### src/rtl/ov5640_capture.sv
// ----------------------------------------------------------------------------
// ov5640_capture
//   DVP capture front end for the OV5640 sensor. Registers the 8-bit parallel
//   bus in the PCLK domain, pairs consecutive bytes within an HREF window into
//   RGB565 pixels, and blanks the output stream until WAIT_FRAMES vsync rising
//   edges have been seen after reset (sensor register settling).
//
//   Optional feature: define OV5640_CAPTURE_SIZE_CHECK_EN to build the
//   line-length / frame-height checker driving size_err. When undefined,
//   size_err is tied low and the rest of the block is cycle-identical.
//
// Ports
//   clk              in   sensor pixel clock (rising edge)
//   rst              in   asynchronous active-high reset
//   cam_vsync        in   sensor VSYNC, active high
//   cam_href         in   sensor HREF, active high
//   cam_data[7:0]    in   sensor data bus
//   cmos_frame_vsync out  registered VSYNC gated by frame_ok
//   cmos_frame_href  out  registered HREF gated by frame_ok
//   cmos_frame_valid out  one-cycle strobe, cmos_wr_data holds a pixel
//   cmos_wr_data     out  RGB565 pixel {first byte, second byte}
//   frame_ok         out  high once WAIT_FRAMES frames have been skipped
//   size_err         out  sticky line-length / frame-height mismatch
// ----------------------------------------------------------------------------
module ov5640_capture #(
  parameter int WAIT_FRAMES = 10,
  parameter int H_ACTIVE    = 1280,
  parameter int V_ACTIVE    = 720
) (
  input  logic        clk,
  input  logic        rst,
  input  logic        cam_vsync,
  input  logic        cam_href,
  input  logic [7:0]  cam_data,
  output logic        cmos_frame_vsync,
  output logic        cmos_frame_href,
  output logic        cmos_frame_valid,
  output logic [15:0] cmos_wr_data,
  output logic        frame_ok,
  output logic        size_err
);

  localparam logic [7:0] WAIT_CNT = 8'(WAIT_FRAMES);

  logic        vs_d0_q, vs_d1_q, hr_d0_q;
  logic [7:0]  dat_d0_q;
  logic [7:0]  skip_cnt_q, skip_cnt_d;
  logic        frame_ok_q, frame_ok_d;
  logic        byte_flag_q, byte_flag_d;
  logic [7:0]  hi_q, hi_d;
  logic [15:0] wr_data_q, wr_data_d;
  logic        valid_q, valid_d;
  logic        vsync_q, vsync_d;
  logic        href_q, href_d;
  logic        vs_rise;
  logic        pair_done;

  assign vs_rise   = vs_d0_q & ~vs_d1_q;
  // Second byte of a pair only counts while HREF is still high; an odd
  // trailing byte leaves byte_flag set into the blanking cycle and is dropped.
  assign pair_done = byte_flag_q & hr_d0_q;

  always_comb begin
    skip_cnt_d  = skip_cnt_q;
    frame_ok_d  = frame_ok_q;
    byte_flag_d = 1'b0;
    hi_d        = hi_q;
    wr_data_d   = wr_data_q;
    valid_d     = 1'b0;

    if (WAIT_FRAMES == 0) begin
      frame_ok_d = 1'b1;
    end else if (vs_rise && (skip_cnt_q != WAIT_CNT)) begin
      skip_cnt_d = skip_cnt_q + 8'd1;
      if (skip_cnt_d == WAIT_CNT) frame_ok_d = 1'b1;
    end

    if (hr_d0_q) byte_flag_d = ~byte_flag_q;
    if (!byte_flag_q) hi_d = dat_d0_q;
    if (pair_done) begin
      wr_data_d = {hi_q, dat_d0_q};
      valid_d   = frame_ok_q;
    end

    vsync_d = frame_ok_q & vs_d0_q;
    href_d  = frame_ok_q & hr_d0_q;
  end

  always_ff @(posedge clk or posedge rst) begin
    if (rst) begin
      vs_d0_q     <= 1'b0;
      vs_d1_q     <= 1'b0;
      hr_d0_q     <= 1'b0;
      dat_d0_q    <= 8'h00;
      skip_cnt_q  <= 8'h00;
      frame_ok_q  <= 1'b0;
      byte_flag_q <= 1'b0;
      hi_q        <= 8'h00;
      wr_data_q   <= 16'h0000;
      valid_q     <= 1'b0;
      vsync_q     <= 1'b0;
      href_q      <= 1'b0;
    end else begin
      vs_d0_q     <= cam_vsync;
      vs_d1_q     <= vs_d0_q;
      hr_d0_q     <= cam_href;
      dat_d0_q    <= cam_data;
      skip_cnt_q  <= skip_cnt_d;
      frame_ok_q  <= frame_ok_d;
      byte_flag_q <= byte_flag_d;
      hi_q        <= hi_d;
      wr_data_q   <= wr_data_d;
      valid_q     <= valid_d;
      vsync_q     <= vsync_d;
      href_q      <= href_d;
    end
  end

  assign cmos_frame_vsync = vsync_q;
  assign cmos_frame_href  = href_q;
  assign cmos_frame_valid = valid_q;
  assign cmos_wr_data     = wr_data_q;
  assign frame_ok         = frame_ok_q;

`ifdef OV5640_CAPTURE_SIZE_CHECK_EN
  logic        hr_d1_q;
  logic [15:0] pix_cnt_q, pix_cnt_d;
  logic [15:0] line_cnt_q, line_cnt_d;
  logic        err_q, err_d;
  logic        hr_fall;

  assign hr_fall = hr_d1_q & ~hr_d0_q;

  // Line check is resolved before the frame check so that a line ending in
  // the same cycle as a vsync edge is included in the line count.
  always_comb begin
    pix_cnt_d  = pix_cnt_q;
    line_cnt_d = line_cnt_q;
    err_d      = err_q;
    if (valid_d) pix_cnt_d = pix_cnt_q + 16'd1;
    if (hr_fall) begin
      if (frame_ok_q && (pix_cnt_q != 16'(H_ACTIVE))) err_d = 1'b1;
      pix_cnt_d  = 16'd0;
      line_cnt_d = line_cnt_q + 16'd1;
    end
    if (vs_rise) begin
      if (frame_ok_q && (line_cnt_d != 16'(V_ACTIVE))) err_d = 1'b1;
      line_cnt_d = 16'd0;
    end
  end

  always_ff @(posedge clk or posedge rst) begin
    if (rst) begin
      hr_d1_q    <= 1'b0;
      pix_cnt_q  <= 16'd0;
      line_cnt_q <= 16'd0;
      err_q      <= 1'b0;
    end else begin
      hr_d1_q    <= hr_d0_q;
      pix_cnt_q  <= pix_cnt_d;
      line_cnt_q <= line_cnt_d;
      err_q      <= err_d;
    end
  end

  assign size_err = err_q;
`else
  assign size_err = 1'b0;
`endif

endmodule

### config.mk
export PLATFORM = asap7
export DESIGN_NAME = ov5640_capture
export DESIGN_NICKNAME = d
export VERILOG_FILES = /design/src/rtl/ov5640_capture.sv
export SDC_FILE = /design/constraint.sdc
export NUM_CORES = 1
export LEC_CHECK = 0
export ABC_AREA = 1
export BUFFER_PORTS_ARGS = -buffer_cell BUFx2_ASAP7_75t_R
export CAP_MARGIN = 40
export CORE_ASPECT_RATIO = 0.8
export CORE_UTILIZATION = 51
export CORNER = WC
export DETAILED_ROUTE_END_ITERATION = 6
export PLACE_DENSITY = 0.76
export SYNTH_ARGS = -nofsm -noshare
export SYNTH_HDL_FRONTEND = slang
export SYNTH_SLANG_ARGS = --single-unit
### constraint.sdc
# times in ps, capacitances in fF
create_clock -name clk -period 330 [get_ports clk]
set_input_delay 99 -clock clk [delete_from_list [all_inputs] [get_ports clk]]
set_output_delay 99 -clock clk [all_outputs]
set_load 5 [all_outputs]
# Yosys cells after proc, flatten, opt, wreduce, memory -nomap -nowiden
# Cells that the tools add are included.
classes:
  reduce_logical: 2
  muxes: 2
  eq_ne: 2
  bitwise_logic: 6
  addsub: 1
op_table:
  columns: ["cell", "count"]
  rows:
  - ["adder 8 x 1 -> 8 bit (second input constant)", 1]
  - ["equality test 8 x 4 -> 1 bit (second input constant)", 1]
  - ["inequality test 8 x 4 -> 1 bit (second input constant)", 1]
  - ["bitwise AND 1 bit", 4]
  - ["two-way mux 1 bit", 2]
  - ["NOT 1 bit", 2]
  - ["AND reduction 2 bit", 1]
  - ["logical AND 1 bit", 1]
totals:
  input_bits: 12
  register_bits: 48
  wordCells: 25
  output_inout_bits: 21

# Logic depth before layout (Yosys ltp)
# Gate-level depths: netlist of the first run.
logic_depth:
  ltp_word: 4
  ltp_mapped: 7
  ltp_nobuf: 7

# Worst setup path after synthesis of the first run
# OpenSTA, ideal clock, no wires.
synth_path:
  kind: "register to register"
  start: "register skip_cnt_q[2]"
  end: "register skip_cnt_q[1]"
  path_stages_with_launch: 7
  path_buffers: 1
  slack_ps: -10.8
  synth_period_minus_slack_ps: 340.8
  setup_ps: 33.3
  arrival_time_ps: 307.5
  required_ps: 296.7
  cell_sequence: "DFFASRHQNx1 > NAND2x1 > NOR2x1 > AOI21x1 > BUFx6f > AO21x1 > AND2x4"
synth_between:
  elab_chain_len: 2
synth_rtl:
  columns: ["element", "line_no", "rtl"]
  rows:
  - ["start, declared", "47", "logic [7:0] skip_cnt_q, skip_cnt_d;"]
  - ["start signal, assigned", "108", "skip_cnt_q <= skip_cnt_d;"]
  - ["inequality test 8 x 4 -> 1 bit", "73", "end else if (vs_rise && (skip_cnt_q != WAIT_CNT)) begin"]
  - ["logical AND 1 bit", "73", null]
# Every way passes these cells.
# A chain may end at the register's enable or synchronous reset.

# Final worst setup path of the first run
layout_path:
  start: "register skip_cnt_q[5]"
  end: "register skip_cnt_q[1]"
# Same word-level chain as after synthesis.

==> results of run 1 <==
flip-flops by register name, indices dropped and copies added (netlist names):
signal,cells
hi_q,8
skip_cnt_q,8
cmos_frame_valid,1
vs_d0_q,1
cmos_frame_href,1
frame_ok,1
cmos_wr_data,16
cmos_frame_vsync,1
dat_d0_q,8
hr_d0_q,1
byte_flag_q,1
vs_d1_q,1
power by group:
group          internal, W  switching [W]
Clock            0.0000238      0.0000410
Combinational    0.0000751      0.0000837
Sequential        0.000137      0.0000116
Total             0.000236       0.000136
worst max-delay path by stage:
stage / startpoint / to / slack, ps
global route: cmos_wr_data[13]$_DFFE_PP0P_ / cmos_wr_data[13] / -32
finish: skip_cnt_q[5]$_DFFE_PP0P_ / skip_cnt_q[1]$_DFFE_PP0P_ / -19
detailed placement: skip_cnt_q[1]$_DFFE_PP0P_ / skip_cnt_q[6]$_DFFE_PP0P_ / -14
floorplan: skip_cnt_q[3]$_DFFE_PP0P_ / skip_cnt_q[1]$_DFFE_PP0P_ / -10
global placement: skip_cnt_q[1]$_DFFE_PP0P_ / skip_cnt_q[6]$_DFFE_PP0P_ / -3
CTS: cmos_wr_data[13]$_DFFE_PP0P_ / cmos_wr_data[13] / -22
worst register-to-register path: cells and delay by family, from the launching register on:
family,cells,stage delay (ps)
and+or+nand+nor,3,86
buffers and inverters,1,45
AOI/OAI and AO/OA,2,78
DFF,1,111
area by class of cell:
cell class	count	share of cell area, %
Sequential cell	48	44.37
Multi-Input combinational cell	99	25.13
Timing Repair Buffer	84	16.21
Tie cell	49	5.226
Inverter	34	3.804
Tap cell	50	3.555
Clock buffer	7	1.493
Clock inverter	1	0.2133
routing by layer:
metal | track usage, % | part of all wire (%) | up-vias
M3 | 12.81 | 48 | 85
M2 | 13.27 | 37 | 1036
M7 | 0 | 0 | -
M4 | 2.195 | 8.7 | 23
M1 | - | - | 779
M5 | 2.866 | 5.6 | 0
M6 | 0 | 0 | 0
placed cells by master, fill, tap and decap left out, drive strengths merged:
cell type / count
BUF: 91
DFFASRHQN: 48
TIEHI: 48
INV: 35
NOR2: 29
AO21: 20
AND2: 12
AOI21: 11
NAND2: 10
OAI21: 5
NAND3: 4
XOR2: 4
OR2: 2
NOR3: 1
OA21: 1
TIELO: 1
through the flow:
stage	worst slack [ps]	area, µm²	hold slack, ps
floorplan	-9.571	32.78	80.14
global placement	-3.229	37.47	81.18
detailed placement	-13.82	37.47	81.53
CTS	-21.78	39.89	1.562
global route	-32.40	41.01	22.10
finish	-19.18	41.01	29.40
cells by family after synthesis:
kind of cell              synth area share, %
and+or+nand+nor                         18.42
DFF                                     59.26
buffers and inverters                   7.645
AOI/OAI and AO/OA                       12.25
xor gates and xnor gates                2.137
other                                  0.2849
timing repair:
| action | 4_1_cts | 5_1_grt |
|---|---|---|
| setup buffers | 16 | 6 |
| hold buffers | 0 | 10 |
| resized for setup | 26 | 3 |
| gates cloned | 0 | 0 |
| endpoints found under the hold margin | 0 | 10 |
| pin swaps | 9 | 7 |
| endpoints found under the setup margin | 26 | 29 |
==> run_results.csv, run 1 <==
group,metric,value,unit
synthesis,synth.most_common_cell,"DFFASRHQNx1",
grt,grt_pass1_vias,1873,
cells_and_area,nets,333,
worst_setup_path,slowest_delay,111,ps
hold_path,worst_hold_startpoint,"cam_data[0]",
pwr,total_power,0.0003727,W
pwr,ir_drop,2.150,mV
die,rows,25,
drt,route.m3.wl,215,µm
cells_and_area,drive_above_1_share,38.20,%
hold_path,hp-class,"in2reg",
sta,max-slew-margin-rel,53.21,%
pwr,powerDensity,9088,nW/µm²
worst_setup_path,cp_num_cells,6,
clock_network,insertion_delay,84,ps
worst_setup_path,cp.required,384,ps
worst_setup_path,reg2reg_setup_slack,-19,ps
sta,skew,10.64,ps
grt,grt_usage,6.346,%
synthesis,post-synth-top-area-fraction,59.26,%
clock_network,ctsRootBufferMaster,"BUFx2",
cells_and_area,fillCellCount,328,
cells_and_area,layout.cells.non_filler,372,
cells_and_area,final_core_util,70.33,%
worst_setup_path,cp_max_fo,5,
worst_setup_path,timing.rr.start,"skip_cnt_q[5]$_DFFE_PP0P_",
grt,grt-ovfl-total,0,
cells_and_area,diodes,0,
pwr,leakage,381.0,nW
synthesis,async_flop_share,100.0,%
worst_setup_path,crit_path_start_kind,"flop",
worst_setup_path,worstSetupPathType,"reg2reg",
sta,finalSetupViolCount,24,
synthesis,synth-main-ff-cell,"DFFASRHQNx1",
synthesis,synth_common_cells,"DFFASRHQNx1 (48), INVx1 (33), NOR2x1 (29), AO21x1 (17)",
drt,drc,0,
synthesis,synthTopCellsByArea,"DFFASRHQNx1 (59%), NOR2x1 (8.3%), AO21x1 (4.8%)",
drt,via_per_inst,5.169,
clock_network,cts.sinks,48,
placed_design,dpl.hpwl,312.7,µm
worst_setup_path,rr_worst_depth,6,
drt,drt_iter0_markers,55,
placed_design,portBuffers,31,
cells_and_area,area.growth.synth_to_final,33.57,%
synthesis,synth_top_area_cell,"DFFASRHQNx1",
synthesis,syn_area,30.71,µm²
drt,vias,1923,
drt,dr_wl_m4,39,µm
sta,timing.fmax,2864,MHz
drt,drt-pass1-iter-count,3,
clock_network,numCtsBuffers,5,
placed_design,gp_congestion,0.5281,
run_status,failed_checks,"setup timing",
die,io_pins,33,
drt,routed_wl,448,µm
sta,tns,-264.4,ps
clock_network,cts_tree,"built",
worst_setup_path,crit_path_end_kind,"flop",
cells_and_area,multi_input_area,10.31,µm²
die,dieArea,95.43,µm²
worst_setup_path,r2r-end,"skip_cnt_q[1]$_DFFE_PP0P_",
sta,period_minus_slack,349.2,ps
sta,worstMarginPinSlew,149.7,ps
sta,min_period_over_period,105.8,%
cells_and_area,seqCellArea,18.20,µm²
die,core_area,58.32,µm²
drt,wl_m2,166,µm
synthesis,ys_warn_count,1,
die,die_w,10.68,µm
drt,postRouteAntennaNets,0,
sta,final_max_slew_viol_count,0,
synthesis,yosys.cell_types.count,24,
hold_path,hold_path_depth,2,
die,initial_core_util,52.65,%
grt,grt_pass1_wl,778,µm
drt,wl_per_cell,1.204,µm
clock_network,cts.clk_slew.worst_paths,66,ps
worst_setup_path,crit_slowest_cell,"DFFASRHQNx1",
synthesis,syn_area_per_cell,0.1608,µm²
hold_path,hold_end,"dat_d0_q[0]$_DFF_PP0_",
worst_setup_path,crit_family,"flip-flops",
worst_setup_path,cp.arrival,404,ps
sta,rsz0062_at_grt,"true",
worst_setup_path,critPathBufInv,1,
clock_network,htree_levels,2,
synthesis,yosysSeqAreaShare,59.26,%
synthesis,netlist_instances,191,
die,dieHeight,8.940,µm
run_status,status,"finished, violations left",
flow_run,maxCapViolCount,0,
worst_setup_path,cp_cell_sequence,"NAND2x1 > NOR2x1 > AOI21x1 > BUFx3 > AO21x1 > AND2x4",
sta,finalHoldViolCount,0,
synthesis,synth-seq-cells,48,
sta,fin_ws,-19.18,ps
clock_network,clockBufferDepth,2,
grt,grt_max_degree,49,
placed_design,placed_cells,333,
Power figures use the tool's default switching activity.
==> run 2, diff against run 1 <==
CORE_UTILIZATION = 24   (was 51)
PLACE_DENSITY = 0.43   (was 0.76)
==> run 2 against run 1 <==
  * The flow still finishes with violations (setup timing)
  * Count of clock-buffer cells in the layout shrank 2
  * First-iteration DRC count is 29% lower
  * Setup slack gained 9.8 ps
  * Largest cell class unchanged
  * Largest power group unchanged
==> run_results.csv, run 2 (synthesis results as in run 1) <==
group,metric,value,unit
run_status,status,"finished, violations left",
run_status,failed_checks,"setup timing",
worst_setup_path,crit_family,"flip-flops",
placed_design,portBuffers,31,
pwr,ir_drop,2.053,mV
drt,route.m3.wl,241,µm
worst_setup_path,cp_max_fo,4,
cells_and_area,multi_input_area,10.25,µm²
cells_and_area,mostFrequentLayoutCells,"DFFASRHQNx1 (48), TIEHIx1 (48), BUFx2 (48)",
die,io_pins,33,
die,initial_core_util,24.43,%
pwr,powerDensity,9050,nW/µm²
cells_and_area,largest_reg_flops,16,
flow_run,maxCapViolCount,0,
grt,use_m3,7.400,%
sta,min_period_over_period,102.8,%
drt,wl_per_cell,1.317,µm
drt,drt-pass1-iter-count,3,
cells_and_area,fillCellCount,625,
grt,grt_max_degree,20,
worst_setup_path,crit_slowest_cell,"DFFASRHQNx1",
worst_setup_path,cp_cell_sequence,"BUFx3 > NOR2x2 > NAND3x2 > XOR2x1 > NAND2x1 > OA21x2",
cells_and_area,seqCellArea,18.20,µm²
drt,via_per_inst,4.760,
worst_setup_path,cp.arrival,395,ps
clock_network,insertion_delay,83,ps
clock_network,htree_levels,2,
worst_setup_path,rr_worst_depth,6,
clock_network,cts_tree,"built",
worst_setup_path,cp_num_cells,6,
drt,dr_wl_m4,29,µm
cells_and_area,nets,329,
sta,finalSetupViolCount,21,
clock_network,ctsRootBufferMaster,"BUFx4",
drt,vias,1861,
grt,grt-ovfl-total,0,
drt,postRouteAntennaNets,0,
pwr,leakage,382.7,nW
placed_design,gp_congestion,0.5059,
sta,tns,-115.9,ps
die,core_area,125.7,µm²
worst_setup_path,slowest_delay,110,ps
sta,finalHoldViolCount,0,
clock_network,clockBufferDepth,2,
die,rows,37,
sta,rsz0062_at_grt,"true",
worst_setup_path,crit_path_start_kind,"flop",
grt,grt_usage,3.915,%
drt,routed_wl,515,µm
clock_network,cts.clk_slew.worst_paths,40,ps
grt,grt_pass1_wl,883,µm
sta,fin_ws,-9.372,ps
clock_network,cts.sinks,48,
cells_and_area,diodes,0,
sta,timing.fmax,2947,MHz
placed_design,dpl.hpwl,389.5,µm
sta,worstMarginPinSlew,139.7,ps
drt,drt_iter0_markers,39,
clock_network,numCtsBuffers,5,
sta,max-slew-margin-rel,56.34,%
cells_and_area,area.growth.synth_to_final,35.38,%
die,dieArea,177.5,µm²
grt,grt_pass1_vias,1857,
sta,final_max_slew_viol_count,0,
worst_setup_path,crit_path_end_kind,"flop",
worst_setup_path,worstSetupPathType,"reg2reg",
die,dieHeight,12.12,µm
drt,drc,0,
hold_path,hp-class,"in2reg",
worst_setup_path,cp.required,386,ps
worst_setup_path,critPathBufInv,1,
sta,period_minus_slack,339.4,ps
placed_design,post-place-ws,-14.20,ps
grt,busiest_layer,"M2",
drt,wl_m2,227,µm
grt,grt_use_m4,1.490,%
die,die_w,14.65,µm
sta,skew,6.042,ps
clock_network,cts_hold_buf,0,
cells_and_area,drive_above_1_share,37.22,%
grt,use_m2,9.112,%
hold_path,hold_path_depth,1,
[run 2: cell types whose count changed in the layout (fill, tap and decap cells not counted), sizes merged]
cell  previous run  this run
INV             35        36
BUF             91        85
[run 2: per-layer routing]
layer	share of wire [%]	vias up
M3	47	46
M5	3.3	0
M4	5.6	24
M1	-	770
M2	44	1021
M7	0	-
M6	0	0
[run 2: area by class of cell]
cell class                      instances  area share (%)
Clock inverter                          2          0.3508
Sequential cell                        48           43.77
Clock buffer                            5           1.228
Inverter                               34           3.788
Multi-Input combinational cell         99           24.66
Tie cell                               49           5.156
Tap cell                               74           5.191
Timing Repair Buffer                   80           15.85
[run 2: per-stage QoR]
step | area [µm²] | std cells | power (W) | utilization, % | hold WS [ps]
floorplan | 32.78 | 238 | 0.0002527 | - | 80.14
global placement | 38.64 | 361 | 0.0002876 | 30.74 | 81.22
detailed placement | 38.64 | 361 | 0.0002882 | 30.74 | 83.69
CTS | 41.03 | 384 | 0.0003746 | 32.64 | 6.859
global route | 41.57 | 391 | 0.0003935 | 33.07 | 2.346
finish | 41.57 | 391 | 0.0003762 | 33.07 | 9.965
[run 2: timing repair]
item	4_1_cts	5_1_grt
setup buffers	16	7
pin swaps	7	5
resized for setup	28	1
setup endpoints to repair	27	27
[run 2: where the power goes]
part | internal, W | switching (W)
Sequential | 0.000137 | 0.0000123
Clock | 0.0000236 | 0.0000419
Combinational | 0.0000775 | 0.0000829
[run 2: worst paths after layout]
check | start | slack, ps | to
worst min register to register | vs_d0_q$_DFF_PP0_ | 81 | vs_d1_q$_DFF_PP0_
worst max-delay path | skip_cnt_q[0]$_DFFE_PP0P_ | -9 | skip_cnt_q[6]$_DFFE_PP0P_
max in group asynchronous | rst | 186 | dat_d0_q[6]$_DFF_PP0_
worst min-delay path | cam_data[3] | 10 | dat_d0_q[3]$_DFF_PP0_
worst max register to register | skip_cnt_q[0]$_DFFE_PP0P_ | -9 | skip_cnt_q[6]$_DFFE_PP0P_
min in group asynchronous | rst | 43 | hr_d0_q$_DFF_PP0_
